## src/rtl/amo_sequencer_pkg.sv

```systemverilog
// ---------------------------------------------------------------------------
// amo_sequencer_pkg
//   Shared definitions for the AMO read-modify-write path: AMO op encodings,
//   sequencer FSM state encodings and the highest legal op code. Imported by
//   the sequencer, its ALU and the decode/control logic so all agree on codes.
// ---------------------------------------------------------------------------
package amo_sequencer_pkg;

    typedef enum logic [3:0] {
        AMO_SWAP = 4'd0,
        AMO_ADD  = 4'd1,
        AMO_AND  = 4'd2,
        AMO_OR   = 4'd3,
        AMO_XOR  = 4'd4,
        AMO_MAX  = 4'd5,
        AMO_MIN  = 4'd6,
        AMO_MAXU = 4'd7,
        AMO_MINU = 4'd8
    } amo_op_e;

    // Any op code above this is rejected without touching memory.
    localparam logic [3:0] AMO_OP_LAST = 4'd8;

    typedef enum logic [2:0] {
        S_IDLE = 3'd0,
        S_RD   = 3'd1,
        S_MOD  = 3'd2,
        S_WR   = 3'd3,
        S_DONE = 3'd4
    } amo_state_e;

endpackage

```

## src/rtl/amo_alu.sv

```systemverilog
// ---------------------------------------------------------------------------
// amo_alu
//   Combinational AMO modify step: new = f(op, old, rs2).
//   Ports: op (AMO op code), old_val (word read from memory),
//          rs2_val (register operand), new_val (word to write back).
//   MAX/MIN compare signed, MAXU/MINU unsigned; on a tie the old value wins.
// ---------------------------------------------------------------------------
module amo_alu
    import amo_sequencer_pkg::*;
#(
    parameter int XLEN = 32
) (
    input  logic [3:0]      op,
    input  logic [XLEN-1:0] old_val,
    input  logic [XLEN-1:0] rs2_val,
    output logic [XLEN-1:0] new_val
);

    logic rs2_lt_s, rs2_gt_s, rs2_lt_u, rs2_gt_u;

    assign rs2_lt_s = $signed(rs2_val) < $signed(old_val);
    assign rs2_gt_s = $signed(rs2_val) > $signed(old_val);
    assign rs2_lt_u = rs2_val < old_val;
    assign rs2_gt_u = rs2_val > old_val;

    always_comb begin
        new_val = old_val;
        case (op)
            AMO_SWAP: new_val = rs2_val;
            AMO_ADD:  new_val = old_val + rs2_val;
            AMO_AND:  new_val = old_val & rs2_val;
            AMO_OR:   new_val = old_val | rs2_val;
            AMO_XOR:  new_val = old_val ^ rs2_val;
            AMO_MAX:  new_val = rs2_gt_s ? rs2_val : old_val;
            AMO_MIN:  new_val = rs2_lt_s ? rs2_val : old_val;
            AMO_MAXU: new_val = rs2_gt_u ? rs2_val : old_val;
            AMO_MINU: new_val = rs2_lt_u ? rs2_val : old_val;
            default:  new_val = old_val;
        endcase
    end

endmodule

```

## src/rtl/amo_sequencer.sv

```systemverilog
// ---------------------------------------------------------------------------
// amo_sequencer
//   Multi-cycle read-modify-write sequencer for RV32A AMO*.W. Accepts one
//   request, reads the word, computes the new value, writes it back and
//   returns the old value for rd.
//   Ports:
//     clk, rst            clock; asynchronous active-low reset
//     start/op/rs1_addr/rs2_data/rd_idx   request, sampled when idle
//     busy                request in flight
//     done/err/rd_we/rd_waddr/rd_wdata    registered completion + rd write
//     mem_req/mem_we/mem_addr/mem_wdata   memory request, held until ready
//     mem_ready/mem_rdata                 memory handshake and read data
//   A memory phase that sees TIMEOUT cycles without mem_ready ends with err
//   (TIMEOUT=0 disables this).
// ---------------------------------------------------------------------------
module amo_sequencer
    import amo_sequencer_pkg::*;
#(
    parameter int XLEN    = 32,
    parameter int ADDR_W  = 32,
    parameter int TIMEOUT = 255
) (
    input  logic              clk,
    input  logic              rst,
    input  logic              start,
    input  logic [3:0]        op,
    input  logic [ADDR_W-1:0] rs1_addr,
    input  logic [XLEN-1:0]   rs2_data,
    input  logic [4:0]        rd_idx,
    output logic              busy,
    output logic              done,
    output logic              err,
    output logic              rd_we,
    output logic [4:0]        rd_waddr,
    output logic [XLEN-1:0]   rd_wdata,
    output logic              mem_req,
    output logic              mem_we,
    output logic [ADDR_W-1:0] mem_addr,
    output logic [XLEN-1:0]   mem_wdata,
    input  logic              mem_ready,
    input  logic [XLEN-1:0]   mem_rdata
);

    localparam int CNT_W = (TIMEOUT > 1) ? $clog2(TIMEOUT + 1) : 1;

    amo_state_e        state_q, state_d;
    logic [3:0]        op_q;
    logic [ADDR_W-1:0] addr_q;
    logic [XLEN-1:0]   rs2_q, old_q, new_q, alu_new;
    logic [4:0]        rd_idx_q;
    logic              fail_q;
    logic [CNT_W-1:0]  wait_q;
    logic              bad_req, timeout_hit, in_mem;

    amo_alu #(.XLEN(XLEN)) u_alu (
        .op      (op_q),
        .old_val (old_q),
        .rs2_val (rs2_q),
        .new_val (alu_new)
    );

    assign bad_req = (rs1_addr[1:0] != 2'b00) || (op > AMO_OP_LAST);
    assign in_mem  = (state_q == S_RD) || (state_q == S_WR);

    // Fires on the cycle whose stall would bring the wait count to TIMEOUT,
    // so mem_req is high for exactly TIMEOUT unanswered cycles.
    assign timeout_hit = (TIMEOUT != 0) && !mem_ready &&
                         (wait_q == CNT_W'(TIMEOUT - 1));

    // mem_req is decoded from the state register so reset drops it at once.
    assign busy      = (state_q != S_IDLE);
    assign mem_req   = in_mem;
    assign mem_we    = (state_q == S_WR);
    assign mem_addr  = in_mem ? addr_q : '0;
    assign mem_wdata = (state_q == S_WR) ? new_q : '0;

    always_comb begin
        state_d = state_q;
        case (state_q)
            S_IDLE: if (start) state_d = bad_req ? S_DONE : S_RD;
            S_RD: begin
                if (mem_ready)        state_d = S_MOD;
                else if (timeout_hit) state_d = S_DONE;
            end
            S_MOD:  state_d = S_WR;
            S_WR:   if (mem_ready || timeout_hit) state_d = S_DONE;
            S_DONE: state_d = S_IDLE;
            default: state_d = S_IDLE;
        endcase
    end

    always_ff @(posedge clk or negedge rst) begin
        if (!rst) begin
            state_q  <= S_IDLE;
            op_q     <= '0;
            addr_q   <= '0;
            rs2_q    <= '0;
            old_q    <= '0;
            new_q    <= '0;
            rd_idx_q <= '0;
            fail_q   <= 1'b0;
            wait_q   <= '0;
            done     <= 1'b0;
            err      <= 1'b0;
            rd_we    <= 1'b0;
            rd_waddr <= '0;
            rd_wdata <= '0;
        end else begin
            state_q <= state_d;

            // Completion outputs are registered one cycle behind S_DONE.
            done  <= (state_q == S_DONE);
            err   <= (state_q == S_DONE) && fail_q;
            rd_we <= (state_q == S_DONE) && !fail_q && (rd_idx_q != 5'd0);
            if (state_q == S_DONE) begin
                rd_waddr <= rd_idx_q;
                rd_wdata <= old_q;
            end

            if (state_q == S_IDLE && start) begin
                op_q     <= op;
                addr_q   <= rs1_addr;
                rs2_q    <= rs2_data;
                rd_idx_q <= rd_idx;
                old_q    <= '0;
                fail_q   <= bad_req;
            end

            if (state_q == S_RD && mem_ready) old_q <= mem_rdata;
            if (state_q == S_MOD)             new_q <= alu_new;
            if (in_mem && timeout_hit)        fail_q <= 1'b1;

            // Wait counter restarts on entry to each memory phase.
            if ((state_d == S_RD || state_d == S_WR) && state_d != state_q)
                wait_q <= '0;
            else if (in_mem && !mem_ready)
                wait_q <= wait_q + 1'b1;
        end
    end

endmodule

```

## config.mk

```make
export PLATFORM = ihp-sg13g2
export DESIGN_NAME = amo_sequencer
export DESIGN_NICKNAME = d
export VERILOG_FILES = /design/src/rtl/amo_sequencer_pkg.sv /design/src/rtl/amo_alu.sv /design/src/rtl/amo_sequencer.sv
export SDC_FILE = /design/constraint.sdc
export NUM_CORES = 1
export LEC_CHECK = 0
export ABC_CLOCK_PERIOD_IN_PS = 3100
export BUFFER_PORTS_ARGS = -buffer_cell sg13g2_buf_2
export CORE_ASPECT_RATIO = 1.5
export CORE_MARGIN = 35
export CORE_UTILIZATION = 56
export DETAILED_ROUTE_END_ITERATION = 7
export PLACE_DENSITY_LB_ADDON = 0.05
export RECOVER_POWER = 25
export SLEW_MARGIN = 25
export SYNTH_ARGS = -nofsm -noshare
export SYNTH_HDL_FRONTEND = slang
export SYNTH_SLANG_ARGS = --single-unit
```

## constraint.sdc

```tcl
create_clock -name clk -period 3.1 [get_ports clk]
set_clock_uncertainty 0.1 [all_clocks]
set_input_delay 0 -clock clk [delete_from_list [all_inputs] [get_ports clk]]
set_output_delay 0 -clock clk [all_outputs]
set_load 0.1 [all_outputs]
```

Yosys cells after proc, flatten, opt, wreduce, memory -nomap -nowiden
Index checks and enable logic that the tools add are counted.

Register bits after elaboration: 189. Bits of input ports: 109. Output and inout port bits: 107. Word-level logic and storage cells: 82.

Add/subtract/negate cells: 2. Order comparisons: 5. Eq/ne operators: 16. Mux-type cells: 19. Bitwise logic cells: 3. Reduce and logical (&&, ||, !) cells: 23.

Operators with widths (number): case mux 32 bit (9 select lines) (1); 2-to-1 mux 32 bit (8); > comparator 32 bit (2); less-than comparator 32 bit (2); adder 32 bit (1); AND 32 bit (1); bitwise OR 32 bit (1); XOR 32 bit (1); equality test 4 x 3 -> 1 bit (second input constant) (4); 2-to-1 mux 8 bit (2); 2-to-1 mux 3 bit (5); case mux 3 bit (4 select lines) (1); equality test 3 x 2 -> 1 bit (second input constant) (3); logical AND 1 bit (9); adder 8 x 1 -> 8 bit (second input constant) (1); equality test 4 x 2 -> 1 bit (second input constant) (2); equality test 8 bit (second input constant) (1); nonzero test 2 bit (4); equality test 3 x 1 -> 1 bit (second input constant) (2); nonzero test 5 bit (1); equality test 4 x 1 -> 1 bit (second input constant) (1); equality test 4 bit (second input constant) (1); > comparator 4 bit (second input constant) (1); zero test 4 bit (1); 7 further kinds (12).

Logic depth before layout (Yosys ltp)
Gate-level depths: netlist of run 1.

Depth in word-level cells: 9. Depth in mapped cells: 18. Mapped depth without buffers: 14.

Modules after synthesis
A second synthesis of run 1 with hierarchy kept.

Cells, all modules: 1505. Area, all modules: 23058.3 um^2.

By module, submodules not included: amo_sequencer (times used 1, cells each 595, area each 14429.9 um^2, sequential area each 9258.9 um^2); amo_alu (times used 1, cells each 910, area each 8628.5 um^2, sequential area each 0.0 um^2).

Least setup slack after synthesis of run 1
Ideal clock, no wire load.

Kind: reg-to-reg. From: reg old_q[12]. To: reg new_q[26]. Arrival time: 1.943 ns. Required time: 2.871 ns. Slack: 0.928 ns. Cell stages (with the launch flop): 15. Period minus slack after synthesis: 2.172 ns. Cells stage by stage: dfrbpq_1 xor2_1 or3_2 a21oi_2 a221oi_1 nand4_1 a221oi_1 o21ai_1 and4_1 or4_1 a21o_1 buf_8 buf_16 a221oi_1 a21oi_1.

Longest elaborated chain between the ends: 3.

RTL lines: start, declared (RTL line amo_sequencer.sv:49) `logic [XLEN-1:0] rs2_q, old_q, new_q, alu_new;`; start signal, assigned (RTL line amo_sequencer.sv:129) `if (state_q == S_RD && mem_ready) old_q <= mem_rdata;`; less-than comparator 32 bit (tied with other cells) (RTL line amo_alu.sv:23) `assign rs2_lt_u = rs2_val < old_val;`; 2-to-1 mux 32 bit (on tied branches); case mux 32 bit (9 select lines) (*) (RTL line amo_alu.sv:28) `case (op)`; end signal, assigned (RTL line amo_sequencer.sv:130) `if (state_q == S_MOD) new_q <= alu_new;`; end, declared (RTL line amo_sequencer.sv:49).

Mark *: on every way between the ends. The rest lies on a longest branch, timed or not. A chain may end at the register's enable or synchronous reset.

Final worst setup path of run 1
From: reg rs2_q[12]. To: reg new_q[15].

Longest elaborated chain between the ends: 3.

RTL lines: start, declared (RTL line amo_sequencer.sv:49); start signal, assigned (RTL line amo_sequencer.sv:123) `rs2_q <= rs2_data;`; less-than comparator 32 bit (tied with other cells) (RTL line amo_alu.sv:23); 2-to-1 mux 32 bit (on tied branches); case mux 32 bit (9 select lines) (*) (RTL line amo_alu.sv:28).

Marked as above.

==> impl_metrics.xml, run 1 <==
<?xml version="1.0" encoding="UTF-8"?>
<metrics>
  <group name="global_routing">
    <metric name="grt_pass1_wl" unit="mm">93.2</metric>
    <metric name="pin_count_of_the_biggest_net_entering_global_routing" unit="">17</metric>
    <metric name="grt_antenna_before_repair" unit="">0</metric>
    <metric name="grt_pass1_vias" unit="">12700</metric>
    <metric name="global_route.usage.total" unit="">0.108</metric>
    <metric name="grt-ovfl-total" unit="">0</metric>
  </group>
  <group name="clock_network">
    <metric name="cts_inserted_buffers" unit="">49</metric>
    <metric name="ctsRootBufferMaster" unit="">sg13g2_buf_8</metric>
    <metric name="clkSinkCount" unit="">189</metric>
    <metric name="clock_tree.buffer_depth" unit="">3</metric>
    <metric name="cts_tree" unit="">done</metric>
    <metric name="htree_levels" unit="">5</metric>
    <metric name="hold_buffers" unit="">112</metric>
    <metric name="clkSlewWorstSetupHoldPaths" unit="ps">30</metric>
    <metric name="post-cts-setup-buffer-count" unit="">0</metric>
    <metric name="clk-insertion-delay-late" unit="ps">380</metric>
    <metric name="cts_resized" unit="">0</metric>
  </group>
  <group name="setup_path">
    <metric name="number_of_cells_on_the_worst_reg_to_reg_path" unit="">14</metric>
    <metric name="cp_bufs_invs" unit="">2</metric>
    <metric name="worst-endpoint-required" unit="ps">3250</metric>
    <metric name="worst_path_dominant_cell_family" unit="">compound AO/OA/AOI/OAI gates</metric>
    <metric name="highest_cell_delay_on_the_worst_timing_path" unit="ps">290</metric>
    <metric name="worst-path-max-fanout" unit="">8</metric>
    <metric name="cp.arrival" unit="ps">2900</metric>
    <metric name="timing.critical_path.slowest_stage_cell" unit="">sg13g2_xor2_1</metric>
    <metric name="timing.critical_path.mode_cell" unit="">sg13g2_a221oi_1</metric>
    <metric name="cp_num_cells" unit="">14</metric>
    <metric name="timing.critical_path.to_type" unit="">flop</metric>
    <metric name="start_kind" unit="">flop</metric>
    <metric name="critical_path_cell_by_cell" unit="">xor2_1, or3_2, a21oi_2, a221oi_1, nand4_1, a221oi_1, o21ai_1, and4_1, or4_1, a21o_1, buf_1, buf_1, a221oi_1, a22oi_1</metric>
    <metric name="critPathKind" unit="">reg -&gt; reg</metric>
  </group>
  <group name="place">
    <metric name="placement.setup.worst_slack" unit="ps">383</metric>
    <metric name="place.gp.congestion" unit="">0.565</metric>
    <metric name="io_buffer_count" unit="">215</metric>
    <metric name="dpl.hpwl" unit="mm">48.5</metric>
    <metric name="placed_cells_incl_taps" unit="">1821</metric>
  </group>
  <group name="routing">
    <metric name="dr.first_iter.drc_count" unit="">989</metric>
    <metric name="routed_wl" unit="mm">62.4</metric>
    <metric name="wire_per_inst" unit="um">31.5</metric>
    <metric name="remaining_drc_errors" unit="">0</metric>
    <metric name="post_drt_via_cell_ratio" unit="">6.58</metric>
    <metric name="final_antenna_net_count" unit="">0</metric>
    <metric name="drt_pre_antenna_iters" unit="">4</metric>
    <metric name="route.vias.total" unit="">13100</metric>
  </group>
  <group name="sta">
    <metric name="drv_fanout" unit="">1</metric>
    <metric name="final.setup.worst_slack" unit="ps">347</metric>
    <metric name="timing.max_slew.rel_slack" unit="">0.816</metric>
    <metric name="timing_hold_violations_final" unit="">0</metric>
    <metric name="fin_tns_setup" unit="ps">0</metric>
    <metric name="slew_viols_final" unit="">0</metric>
    <metric name="hold-worst-slack" unit="ps">76.0</metric>
    <metric name="worst_tran_pin_value" unit="ps">462</metric>
    <metric name="setup_viol_count_final" unit="">0</metric>
    <metric name="rsz0062_at_grt" unit="">no</metric>
    <metric name="timing.final.crit_period" unit="ps">2750</metric>
    <metric name="min_period_over_period" unit="">0.888</metric>
    <metric name="fmax" unit="MHz">363</metric>
  </group>
  <group name="power_and_ir_drop">
    <metric name="vdd_drop_max" unit="mV">8.44</metric>
    <metric name="powerDensity" unit="nW/um^2">554</metric>
    <metric name="leakagePower" unit="uW">0.926</metric>
  </group>
  <group name="final_layout">
    <metric name="layout-area-overhead-vs-synth" unit="%">23.2</metric>
    <metric name="drive_above_1_share" unit="">0.119</metric>
    <metric name="fin_nets" unit="">2093</metric>
    <metric name="layoutNonFillerInstCount" unit="">1985</metric>
    <metric name="antenna_cells" unit="">0</metric>
    <metric name="final_core_util" unit="">0.707</metric>
  </group>
  <group name="yosys">
    <metric name="yosys.area_share.simple" unit="">0.191</metric>
    <metric name="synth.top_cell.area_share" unit="">0.405</metric>
    <metric name="syn-cell-area" unit="um^2">22900</metric>
    <metric name="synth_nets" unit="">1677</metric>
    <metric name="synth.top_cells.by_area" unit="">sg13g2_dfrbpq_1 (41%), sg13g2_mux2_1 (8.1%), sg13g2_o21ai_1 (7.8%), sg13g2_a21oi_1 (4.6%), sg13g2_buf_1 (3.8%)</metric>
    <metric name="synthCells" unit="">1568</metric>
    <metric name="muxShareOfSynthArea" unit="">0.0810</metric>
    <metric name="synth_compound_area_frac" unit="">0.195</metric>
    <metric name="synth.yosys.seq_area_share" unit="">0.405</metric>
    <metric name="fraction_of_synthesized_cell_area_in_xor_and_xnor_cells" unit="">0.0438</metric>
    <metric name="post_synth.cell_area_avg" unit="um^2">14.6</metric>
    <metric name="ys.warnings.count" unit="">1</metric>
    <metric name="dominantRegCellSynth" unit="">sg13g2_dfrbpq_1</metric>
    <metric name="ys_types" unit="">35</metric>
    <metric name="synth_area_leader_cell" unit="">sg13g2_dfrbpq_1</metric>
    <metric name="ff_latch_count_synth" unit="">189</metric>
    <metric name="synth_comb_area_leader" unit="">compound AO/OA/AOI/OAI gates</metric>
  </group>
  <group name="floorplan">
    <metric name="die_x_extent" unit="um">235</metric>
    <metric name="die_height" unit="um">317</metric>
    <metric name="design.die.area" unit="um^2">74600</metric>
    <metric name="number_of_top_level_design_ports" unit="">216</metric>
    <metric name="initial_utilization" unit="">0.574</metric>
    <metric name="taps" unit="">0</metric>
    <metric name="num_rows" unit="">64</metric>
    <metric name="core_area" unit="um^2">39800</metric>
  </group>
  <group name="outcome">
    <metric name="run_status" unit="">complete, but fails checks</metric>
    <metric name="violations" unit="">max-fanout violations</metric>
  </group>
  <group name="hold_path">
    <metric name="worst_hold_path.num_cells" unit="">3</metric>
    <metric name="hold_class" unit="">in -&gt; reg</metric>
  </group>
  <group name="flow_run">
    <metric name="maxCapViolCount" unit="">0</metric>
  </group>
</metrics>
## registers in the layout, indices dropped and copies added (netlist names)
name and count:
op_q 4, rd_we 1, rd_wdata 32, wait_q 8, rd_waddr 5, state_q 3
new_q 32, fail_q 1, old_q 32, rs2_q 32, err 1, done 1
addr_q 32, rd_idx_q 5
## synth_stat cells, types with 7 or more instances
master,count
sg13g2_buf_1,119
sg13g2_nand2b_1,23
sg13g2_xnor2_1,50
sg13g2_inv_1,103
sg13g2_nand4_1,10
sg13g2_a22oi_1,51
sg13g2_or2_1,30
sg13g2_nand2_1,102
sg13g2_dfrbpq_1,189
sg13g2_buf_4,7
sg13g2_nor4_1,13
sg13g2_and2_1,87
sg13g2_a21oi_1,115
sg13g2_mux2_1,102
sg13g2_o21ai_1,196
sg13g2_nor2b_1,23
sg13g2_a21o_1,32
sg13g2_nor2_1,100
sg13g2_nand3_1,59
sg13g2_a221oi_1,42
sg13g2_xor2_1,19
sg13g2_buf_2,30
sg13g2_and3_1,7
sg13g2_nor3_1,30
## cells in the final DEF (no fill, tap or decap), types with 2 or more instances in the layout
master,instances
sg13g2_nand4_1,10
sg13g2_xor2_1,19
sg13g2_and2_1,87
sg13g2_nand3b_1,5
sg13g2_a21oi_2,4
sg13g2_a21o_1,32
sg13g2_dlygate4sd3_1,112
sg13g2_and4_1,2
sg13g2_a21oi_1,115
sg13g2_xnor2_1,50
sg13g2_a221oi_1,42
sg13g2_buf_1,235
sg13g2_or2_1,30
sg13g2_o21ai_1,196
sg13g2_nand2_1,102
sg13g2_nor3_1,30
sg13g2_or4_1,4
sg13g2_nor4_1,13
sg13g2_mux2_1,102
sg13g2_dfrbpq_1,189
sg13g2_nor2_1,100
sg13g2_inv_1,106
sg13g2_buf_16,16
sg13g2_or3_1,5
sg13g2_a22oi_1,51
sg13g2_nand2b_1,23
sg13g2_nand3_1,59
sg13g2_buf_8,33
sg13g2_and3_1,7
sg13g2_nor2b_1,23
sg13g2_buf_2,178
## worst paths after layout
kind / endpoint / slack (ps) / from
min in group asynchronous: addr_q[26] / 210 / rst
worst max-delay path: new_q[15] / 350 / rs2_q[12]
worst min register to register: rd_wdata[31] / 180 / rd_wdata[31]
max in group asynchronous: rs2_q[10] / 1660 / rst
worst max register to register: new_q[15] / 350 / rs2_q[12]
worst min-delay path: addr_q[11] / 80 / rs1_addr[11]
## cell families after synthesis
logic type                count (synthesis)
AOI/OAI and AO/OA                       440
xor gates and xnor gates                 69
buffers and inverters                   264
and+or+nand+nor                         504
DFF                                     189
muxes                                   102
## routing by layer
layer	vias up	GRT usage	wire [um]
Metal1	6368	-	-
Metal2	6049	0.277	31600
Metal3	641	0.160	26300
Metal4	11	0.00476	4550
Metal5	-	0	34
## per-stage QoR
| step | area (um^2) | total power, uW |
|---|---|---|
| finish | 28200 | 15600 |
| global route | 28200 | 16500 |
| CTS | 28200 | 15600 |
| detailed placement | 24900 | 13100 |
| global placement | 24900 | 13000 |
| floorplan | 22900 | 11300 |
## cell type report
class / instances / area, um^2
clock buffer: 49 / 1500
clock inverter: 3 / 16.3
fill: 1933 / 11700
inverter: 103 / 561
multi-input combinational: 1115 / 11700
sequential: 189 / 9260
timing repair buffer: 526 / 5160
## tightest hold or removal path: cells and delay by family
family	cells	cell delay (ps)
buf+inv	2	410
mux	1	80
## power by group
group          switching (uW)  internal, uW  total [uW]
logic                    5190          2560        7750
clock network             770          1540        2310
registers                 669          4870        5540
total                    6630          8970       15600
Note: power is estimated with default switching activity, not from simulation.
==> run 2, diff against run 1 <==
--- a/config.mk
+++ b/config.mk
@@ -10,5 +10,6 @@
 export CORE_ASPECT_RATIO = 1.5
 export CORE_MARGIN = 35
-export CORE_UTILIZATION = 56
+export CORE_UTILIZATION = 47
+export CTS_BUF_LIST = sg13g2_buf_2 sg13g2_buf_4 sg13g2_buf_8
 export DETAILED_ROUTE_END_ITERATION = 7
 export PLACE_DENSITY_LB_ADDON = 0.05
--- a/constraint.sdc
+++ b/constraint.sdc
@@ -3,3 +3,3 @@
 set_input_delay 0 -clock clk [delete_from_list [all_inputs] [get_ports clk]]
 set_output_delay 0 -clock clk [all_outputs]
-set_load 0.1 [all_outputs]
+set_load 0.02 [all_outputs]
==> run 2 against run 1 <==
  * The flow still finishes with violations (max-fanout violations)
  * Sequential power is essentially flat
  * Combinational power shrank 17%
  * Clock power shrank 18%
  * Routed wire length grew 1.9%
==> impl_metrics.xml, run 2 (synthesis gave the netlist of run 1 again) <==
<?xml version="1.0" encoding="UTF-8"?>
<metrics>
  <group name="outcome">
    <metric name="run_status" unit="">complete, but fails checks</metric>
    <metric name="violations" unit="">max-fanout violations</metric>
  </group>
  <group name="sta">
    <metric name="timing.max_slew.rel_slack" unit="">0.854</metric>
    <metric name="setup_viol_count_final" unit="">0</metric>
    <metric name="timing.final.crit_period" unit="ps">2800</metric>
    <metric name="drv_fanout" unit="">1</metric>
    <metric name="slew_viols_final" unit="">0</metric>
    <metric name="worst_tran_pin_value" unit="ps">366</metric>
    <metric name="min_period_over_period" unit="">0.903</metric>
    <metric name="rsz0062_at_grt" unit="">no</metric>
    <metric name="fin_tns_setup" unit="ps">0</metric>
    <metric name="timing_hold_violations_final" unit="">0</metric>
    <metric name="fmax" unit="MHz">357</metric>
  </group>
  <group name="final_layout">
    <metric name="fin_nets" unit="">2096</metric>
    <metric name="final_design_instance_area_without_fill" unit="um^2">27800</metric>
    <metric name="layout-area-overhead-vs-synth" unit="%">21.8</metric>
    <metric name="drive_above_1_share" unit="">0.119</metric>
    <metric name="layout_commonest_cell" unit="">sg13g2_buf_1</metric>
    <metric name="antenna_cells" unit="">0</metric>
    <metric name="most-common-layout-cells" unit="">sg13g2_buf_1 (238), sg13g2_o21ai_1 (196), sg13g2_dfrbpq_1 (189)</metric>
  </group>
  <group name="global_routing">
    <metric name="grt-ovfl-total" unit="">0</metric>
    <metric name="global_route.usage.total" unit="">0.0965</metric>
    <metric name="grt_pass1_wl" unit="mm">93.3</metric>
    <metric name="grt_antenna_before_repair" unit="">0</metric>
    <metric name="grt_pass1_vias" unit="">12600</metric>
    <metric name="pin_count_of_the_biggest_net_entering_global_routing" unit="">17</metric>
  </group>
  <group name="routing">
    <metric name="post_drt_via_cell_ratio" unit="">6.45</metric>
    <metric name="routed_wl" unit="mm">63.6</metric>
    <metric name="remaining_drc_errors" unit="">0</metric>
    <metric name="drt_pre_antenna_iters" unit="">5</metric>
    <metric name="wire_per_inst" unit="um">32.0</metric>
    <metric name="route.vias.total" unit="">12800</metric>
    <metric name="dr.first_iter.drc_count" unit="">880</metric>
    <metric name="final_antenna_net_count" unit="">0</metric>
  </group>
  <group name="clock_network">
    <metric name="cts_inserted_buffers" unit="">49</metric>
    <metric name="hold_buffers" unit="">112</metric>
    <metric name="ctsRootBufferMaster" unit="">sg13g2_buf_8</metric>
    <metric name="clkSinkCount" unit="">189</metric>
    <metric name="cts_resized" unit="">0</metric>
    <metric name="clock_tree.buffer_depth" unit="">3</metric>
    <metric name="clkSlewWorstSetupHoldPaths" unit="ps">30</metric>
    <metric name="clk-insertion-delay-late" unit="ps">320</metric>
    <metric name="cts_tree" unit="">done</metric>
    <metric name="htree_levels" unit="">5</metric>
    <metric name="post-cts-setup-buffer-count" unit="">0</metric>
  </group>
  <group name="setup_path">
    <metric name="worst-endpoint-required" unit="ps">3180</metric>
    <metric name="critPathKind" unit="">reg -&gt; reg</metric>
    <metric name="start_kind" unit="">flop</metric>
    <metric name="worst-path-max-fanout" unit="">7</metric>
    <metric name="cp.arrival" unit="ps">2880</metric>
    <metric name="timing.critical_path.to_type" unit="">flop</metric>
  </group>
  <group name="floorplan">
    <metric name="design.die.area" unit="um^2">85100</metric>
    <metric name="die_height" unit="um">340</metric>
    <metric name="number_of_top_level_design_ports" unit="">216</metric>
    <metric name="initial_utilization" unit="">0.480</metric>
    <metric name="taps" unit="">0</metric>
    <metric name="num_rows" unit="">70</metric>
    <metric name="core_area" unit="um^2">47600</metric>
    <metric name="die_x_extent" unit="um">250</metric>
  </group>
  <group name="place">
    <metric name="placement.cell_area" unit="um^2">24900</metric>
    <metric name="io_buffer_count" unit="">215</metric>
    <metric name="place.gp.congestion" unit="">0.551</metric>
    <metric name="dpl.hpwl" unit="mm">50.3</metric>
  </group>
  <group name="power_and_ir_drop">
    <metric name="vdd_drop_max" unit="mV">6.65</metric>
    <metric name="pwr-share-seq" unit="">0.398</metric>
    <metric name="powerDensity" unit="nW/um^2">499</metric>
    <metric name="clk_network_pwr_share" unit="">0.136</metric>
    <metric name="comb_power_share" unit="">0.466</metric>
    <metric name="power_switching_share" unit="">0.382</metric>
    <metric name="leakagePower" unit="uW">1.39</metric>
    <metric name="power_switching" unit="uW">5300</metric>
    <metric name="internal_power" unit="uW">8590</metric>
  </group>
  <group name="flow_run">
    <metric name="maxCapViolCount" unit="">0</metric>
  </group>
  <group name="hold_path">
    <metric name="hold_class" unit="">in -&gt; reg</metric>
  </group>
</metrics>
[run 2: changes by cell type in the layout (fill, tap and decap cells not counted)]
cell | previous run | this run
sg13g2_buf_16 | 16 | 0
sg13g2_buf_8 | 33 | 49
sg13g2_buf_1 | 235 | 238
[run 2: critical path, cell delays in order (launching register included)]
cell	delay (ps)
sg13g2_dfrbpq_1	240
sg13g2_buf_1	180
sg13g2_xor2_1	180
sg13g2_or4_1	150
sg13g2_or3_1	110
sg13g2_or3_1	100
sg13g2_nand4_1	200
sg13g2_a221oi_1	240
sg13g2_o21ai_1	120
sg13g2_and4_1	90
sg13g2_or4_1	220
sg13g2_a21o_1	180
sg13g2_buf_1	150
sg13g2_buf_1	140
sg13g2_a221oi_1	180
sg13g2_a22oi_1	80
[run 2: stage by stage]
| step | cells | hold WS, ps | util | worst slack, ps | total power (uW) |
|---|---|---|---|---|---|
| 2_1_floorplan | 1568 | -2.99 | - | 928 | 9990 |
| 3_3_place_gp | 1824 | 77.9 | 0.523 | 424 | 11800 |
| 6_report | 1988 | 133 | 0.585 | 299 | 13900 |
| 3_5_place_dp | 1824 | 80.1 | 0.523 | 385 | 11900 |
| 5_1_grt | 1988 | 94.9 | 0.585 | 127 | 14700 |
| 4_1_cts | 1988 | 103 | 0.586 | 347 | 13900 |
[run 2: final cells by class]
cell class | instances | area (um^2)
clock buffers | 49 | 1160
multi-input cells | 1115 | 11700
fillers | 2677 | 19800
flip-flops and latches | 189 | 9260
repair buffers | 529 | 5190
clock inverters | 3 | 16.3
inverters | 103 | 561
[run 2: per-layer routing]
| metal | share of wire | wire (um) | up-vias | track usage |
|---|---|---|---|---|
| Metal4 | 0.063 | 4040 | 4 | 0.00544 |
| Metal5 | 0.00020 | 13 | - | 0 |
| Metal3 | 0.42 | 26800 | 482 | 0.143 |
| Metal2 | 0.51 | 32700 | 5965 | 0.248 |
| Metal1 | - | - | 6370 | - |
[run 2: path summary, 6_finish.rpt]
path	from	to	slack, ps	depth (start not counted)
worst max-delay path	old_q[6]	new_q[12]	300	15
max in group asynchronous	rst	rd_wdata[27]	1620	6
worst max register to register	old_q[6]	new_q[12]	300	15
min in group asynchronous	rst	new_q[31]	400	3
worst min register to register	rd_wdata[19]	rd_wdata[19]	180	2
worst min-delay path	mem_rdata[10]	old_q[10]	130	4
[run 2: power groups by stage]
stage / clock, uW / sequential [uW] / combinational (uW)
floorplan: 0 / 5260 / 4730
global placement: 0 / 5550 / 6280
detailed placement: 0 / 5560 / 6330
CTS: 1910 / 5540 / 6470
global route: 2010 / 5650 / 7090
finish: 1890 / 5530 / 6470
==> run 3, diff against run 2 <==
Settings changed: RECOVER_POWER 25 to not set.
==> run 3 against run 2 <==
  * Routed wire length is essentially flat
  * Largest power group unchanged
  * Core utilization grew 0.16 points
  * Critical path depth is the same
  * Worst setup slack lost 18 ps
  * Worst hold slack gained 4.7 ps
  * Via count shrank 0.22%
  * Cell area grew 0.27%
  * Clock power is essentially flat
  * The run still ends with max-fanout violations unresolved
  * Flip-flop and latch count is the same
  * Combinational power is essentially flat
  * Global-route usage is the same
  * Sequential share of layout area shrank 0.091 points
==> impl_metrics.xml, run 3 (synthesis gave the netlist of run 1 again) <==
<?xml version="1.0" encoding="UTF-8"?>
<metrics>
  <group name="power_and_ir_drop">
    <metric name="vdd_drop_max" unit="mV">6.88</metric>
    <metric name="clk_network_pwr_share" unit="">0.135</metric>
    <metric name="pwr-share-seq" unit="">0.398</metric>
    <metric name="power_switching" unit="uW">5290</metric>
    <metric name="comb_power_share" unit="">0.467</metric>
    <metric name="leakagePower" unit="uW">1.39</metric>
    <metric name="powerDensity" unit="nW/um^2">499</metric>
    <metric name="internal_power" unit="uW">8630</metric>
    <metric name="power_switching_share" unit="">0.380</metric>
  </group>
  <group name="clock_network">
    <metric name="clkSinkCount" unit="">189</metric>
    <metric name="clkSlewWorstSetupHoldPaths" unit="ps">30</metric>
    <metric name="clk-insertion-delay-late" unit="ps">320</metric>
    <metric name="cts_inserted_buffers" unit="">49</metric>
    <metric name="cts_resized" unit="">0</metric>
    <metric name="clock_tree.buffer_depth" unit="">3</metric>
    <metric name="ctsRootBufferMaster" unit="">sg13g2_buf_8</metric>
    <metric name="cts_tree" unit="">done</metric>
    <metric name="htree_levels" unit="">5</metric>
  </group>
  <group name="routing">
    <metric name="final_antenna_net_count" unit="">0</metric>
    <metric name="wl_metal3" unit="mm">26.8</metric>
    <metric name="wire_per_inst" unit="um">32.0</metric>
    <metric name="route.vias.total" unit="">12800</metric>
    <metric name="routed_wl" unit="mm">63.6</metric>
    <metric name="drt_pre_antenna_iters" unit="">5</metric>
    <metric name="dr.first_iter.drc_count" unit="">885</metric>
    <metric name="remaining_drc_errors" unit="">0</metric>
    <metric name="post_drt_via_cell_ratio" unit="">6.44</metric>
    <metric name="detail_route.wirelength.metal2" unit="mm">32.4</metric>
    <metric name="metal4RoutedLength" unit="mm">4.38</metric>
  </group>
  <group name="sta">
    <metric name="min_period_over_period" unit="">0.909</metric>
    <metric name="worst_tran_pin_value" unit="ps">359</metric>
    <metric name="slew_viols_final" unit="">0</metric>
    <metric name="drv_fanout" unit="">1</metric>
    <metric name="timing_hold_violations_final" unit="">0</metric>
    <metric name="fin_tns_setup" unit="ps">0</metric>
    <metric name="rsz0062_at_grt" unit="">no</metric>
    <metric name="fmax" unit="MHz">355</metric>
    <metric name="timing.final.crit_period" unit="ps">2820</metric>
    <metric name="timing.max_slew.rel_slack" unit="">0.857</metric>
    <metric name="setup_viol_count_final" unit="">0</metric>
  </group>
  <group name="final_layout">
    <metric name="most-common-layout-cells" unit="">sg13g2_buf_2 (220), sg13g2_o21ai_1 (196), sg13g2_buf_1 (196)</metric>
    <metric name="layout_commonest_cell" unit="">sg13g2_buf_2</metric>
    <metric name="nFillCells" unit="">2665</metric>
    <metric name="antenna_cells" unit="">0</metric>
    <metric name="final_core_util" unit="">0.586</metric>
    <metric name="multi_input_comb_area" unit="um^2">11700</metric>
    <metric name="sequential_cell_area" unit="um^2">9260</metric>
    <metric name="final_design_instance_area_without_fill" unit="um^2">27900</metric>
    <metric name="layout-area-overhead-vs-synth" unit="%">22.1</metric>
    <metric name="drive_above_1_share" unit="">0.140</metric>
    <metric name="fin_nets" unit="">2096</metric>
  </group>
  <group name="global_routing">
    <metric name="grt_pass1_wl" unit="mm">93.3</metric>
    <metric name="groute.layer.metal3.usage" unit="">0.143</metric>
    <metric name="global_route.usage.metal2" unit="">0.248</metric>
    <metric name="global_route.usage.total" unit="">0.0965</metric>
    <metric name="pin_count_of_the_biggest_net_entering_global_routing" unit="">17</metric>
    <metric name="grt_antenna_before_repair" unit="">0</metric>
    <metric name="grt_pass1_vias" unit="">12600</metric>
    <metric name="grt-ovfl-total" unit="">0</metric>
    <metric name="use_metal4" unit="">0.00544</metric>
    <metric name="gr-max-usage-layer" unit="">Metal2</metric>
  </group>
  <group name="setup_path">
    <metric name="critical_path_cell_by_cell" unit="">buf_1, xor2_1, or4_1, or3_1, or3_1, nand4_1, a221oi_1, o21ai_1, and4_1, or4_1, a21o_1, buf_1, buf_1, a221oi_1, a22oi_1</metric>
    <metric name="cp_num_cells" unit="">15</metric>
    <metric name="highest_cell_delay_on_the_worst_timing_path" unit="ps">240</metric>
    <metric name="worst-endpoint-required" unit="ps">3180</metric>
    <metric name="timing.critical_path.mode_cell" unit="">sg13g2_buf_1</metric>
    <metric name="worst_path_dominant_cell_family" unit="">simple AND/OR/NAND/NOR gates</metric>
    <metric name="timing.critical_path.slowest_stage_cell" unit="">sg13g2_dfrbpq_1</metric>
    <metric name="start_kind" unit="">flop</metric>
    <metric name="number_of_cells_on_the_worst_reg_to_reg_path" unit="">15</metric>
    <metric name="timing.critical_path.to_type" unit="">flop</metric>
    <metric name="cp.arrival" unit="ps">2900</metric>
    <metric name="cp_bufs_invs" unit="">3</metric>
    <metric name="critPathKind" unit="">reg -&gt; reg</metric>
    <metric name="worst-path-max-fanout" unit="">7</metric>
  </group>
  <group name="floorplan">
    <metric name="die_x_extent" unit="um">250</metric>
    <metric name="initial_utilization" unit="">0.480</metric>
    <metric name="num_rows" unit="">70</metric>
    <metric name="core_area" unit="um^2">47600</metric>
    <metric name="number_of_top_level_design_ports" unit="">216</metric>
    <metric name="design.die.area" unit="um^2">85100</metric>
    <metric name="taps" unit="">0</metric>
    <metric name="die_height" unit="um">340</metric>
  </group>
  <group name="outcome">
    <metric name="violations" unit="">max-fanout violations</metric>
    <metric name="run_status" unit="">complete, but fails checks</metric>
  </group>
  <group name="place">
    <metric name="place.gp.congestion" unit="">0.551</metric>
    <metric name="placement.cell_area" unit="um^2">24900</metric>
    <metric name="dpl.hpwl" unit="mm">50.3</metric>
    <metric name="io_buffer_count" unit="">215</metric>
  </group>
  <group name="flow_run">
    <metric name="maxCapViolCount" unit="">0</metric>
  </group>
  <group name="hold_path">
    <metric name="hold_class" unit="">in -&gt; reg</metric>
    <metric name="worst_hold_path.num_cells" unit="">4</metric>
  </group>
</metrics>
[run 3: cell types whose count changed in the layout (fill, tap and decap cells not counted)]
cell / before / now
sg13g2_buf_1: 238 / 196
sg13g2_buf_2: 178 / 220
[run 3: what timing repair did]
item,4_1_cts,5_1_grt
hold endpoints to repair,120,0
setup buffers,0,0
hold buffers,112,0
[run 3: final timing paths]
path                          startpoint            to  slack, ps
min reg2reg                 rd_wdata[19]  rd_wdata[19]        180
min                        mem_rdata[10]     old_q[10]        140
max in group asynchronous            rst  rd_wdata[27]       1740
max                             old_q[6]     new_q[12]        280
min in group asynchronous            rst    addr_q[24]        320
max reg2reg                     old_q[6]     new_q[12]        280
[run 3: worst min-delay path: cells and delay by family]
kind,cells,cell delay (ps)
AOI/OAI and AO/OA,1,50
buffers and inverters,3,470
[run 3: area by class of cell]
class / instances / share of cell area
clock buffer: 49 / 0.0414
clock inverter: 3 / 0.000585
inverter: 103 / 0.0201
multi-input combinational: 1115 / 0.418
sequential: 189 / 0.332
timing repair buffer: 529 / 0.188
[run 3: metrics by stage]
stage	worst slack (ps)	hold slack, ps	power, uW	instances
detailed placement	385	80.1	11900	1824
floorplan	928	-2.99	9990	1568
finish	282	138	13900	1988
global placement	424	77.9	11800	1824
CTS	347	103	13900	1988
global route	127	94.9	14800	1988
[run 3: layer usage]
metal	up-vias	part of all wire
Metal5	-	0.0013
Metal4	8	0.069
Metal3	491	0.42
Metal2	5925	0.51
Metal1	6369	-
[run 3: power by group through the flow]
stage / clock [uW] / sequential, uW / combinational (uW)
2_1_floorplan: 0 / 5260 / 4730
3_3_place_gp: 0 / 5550 / 6280
3_5_place_dp: 0 / 5560 / 6330
4_1_cts: 1910 / 5540 / 6470
5_1_grt: 2010 / 5650 / 7130
6_report: 1880 / 5530 / 6500
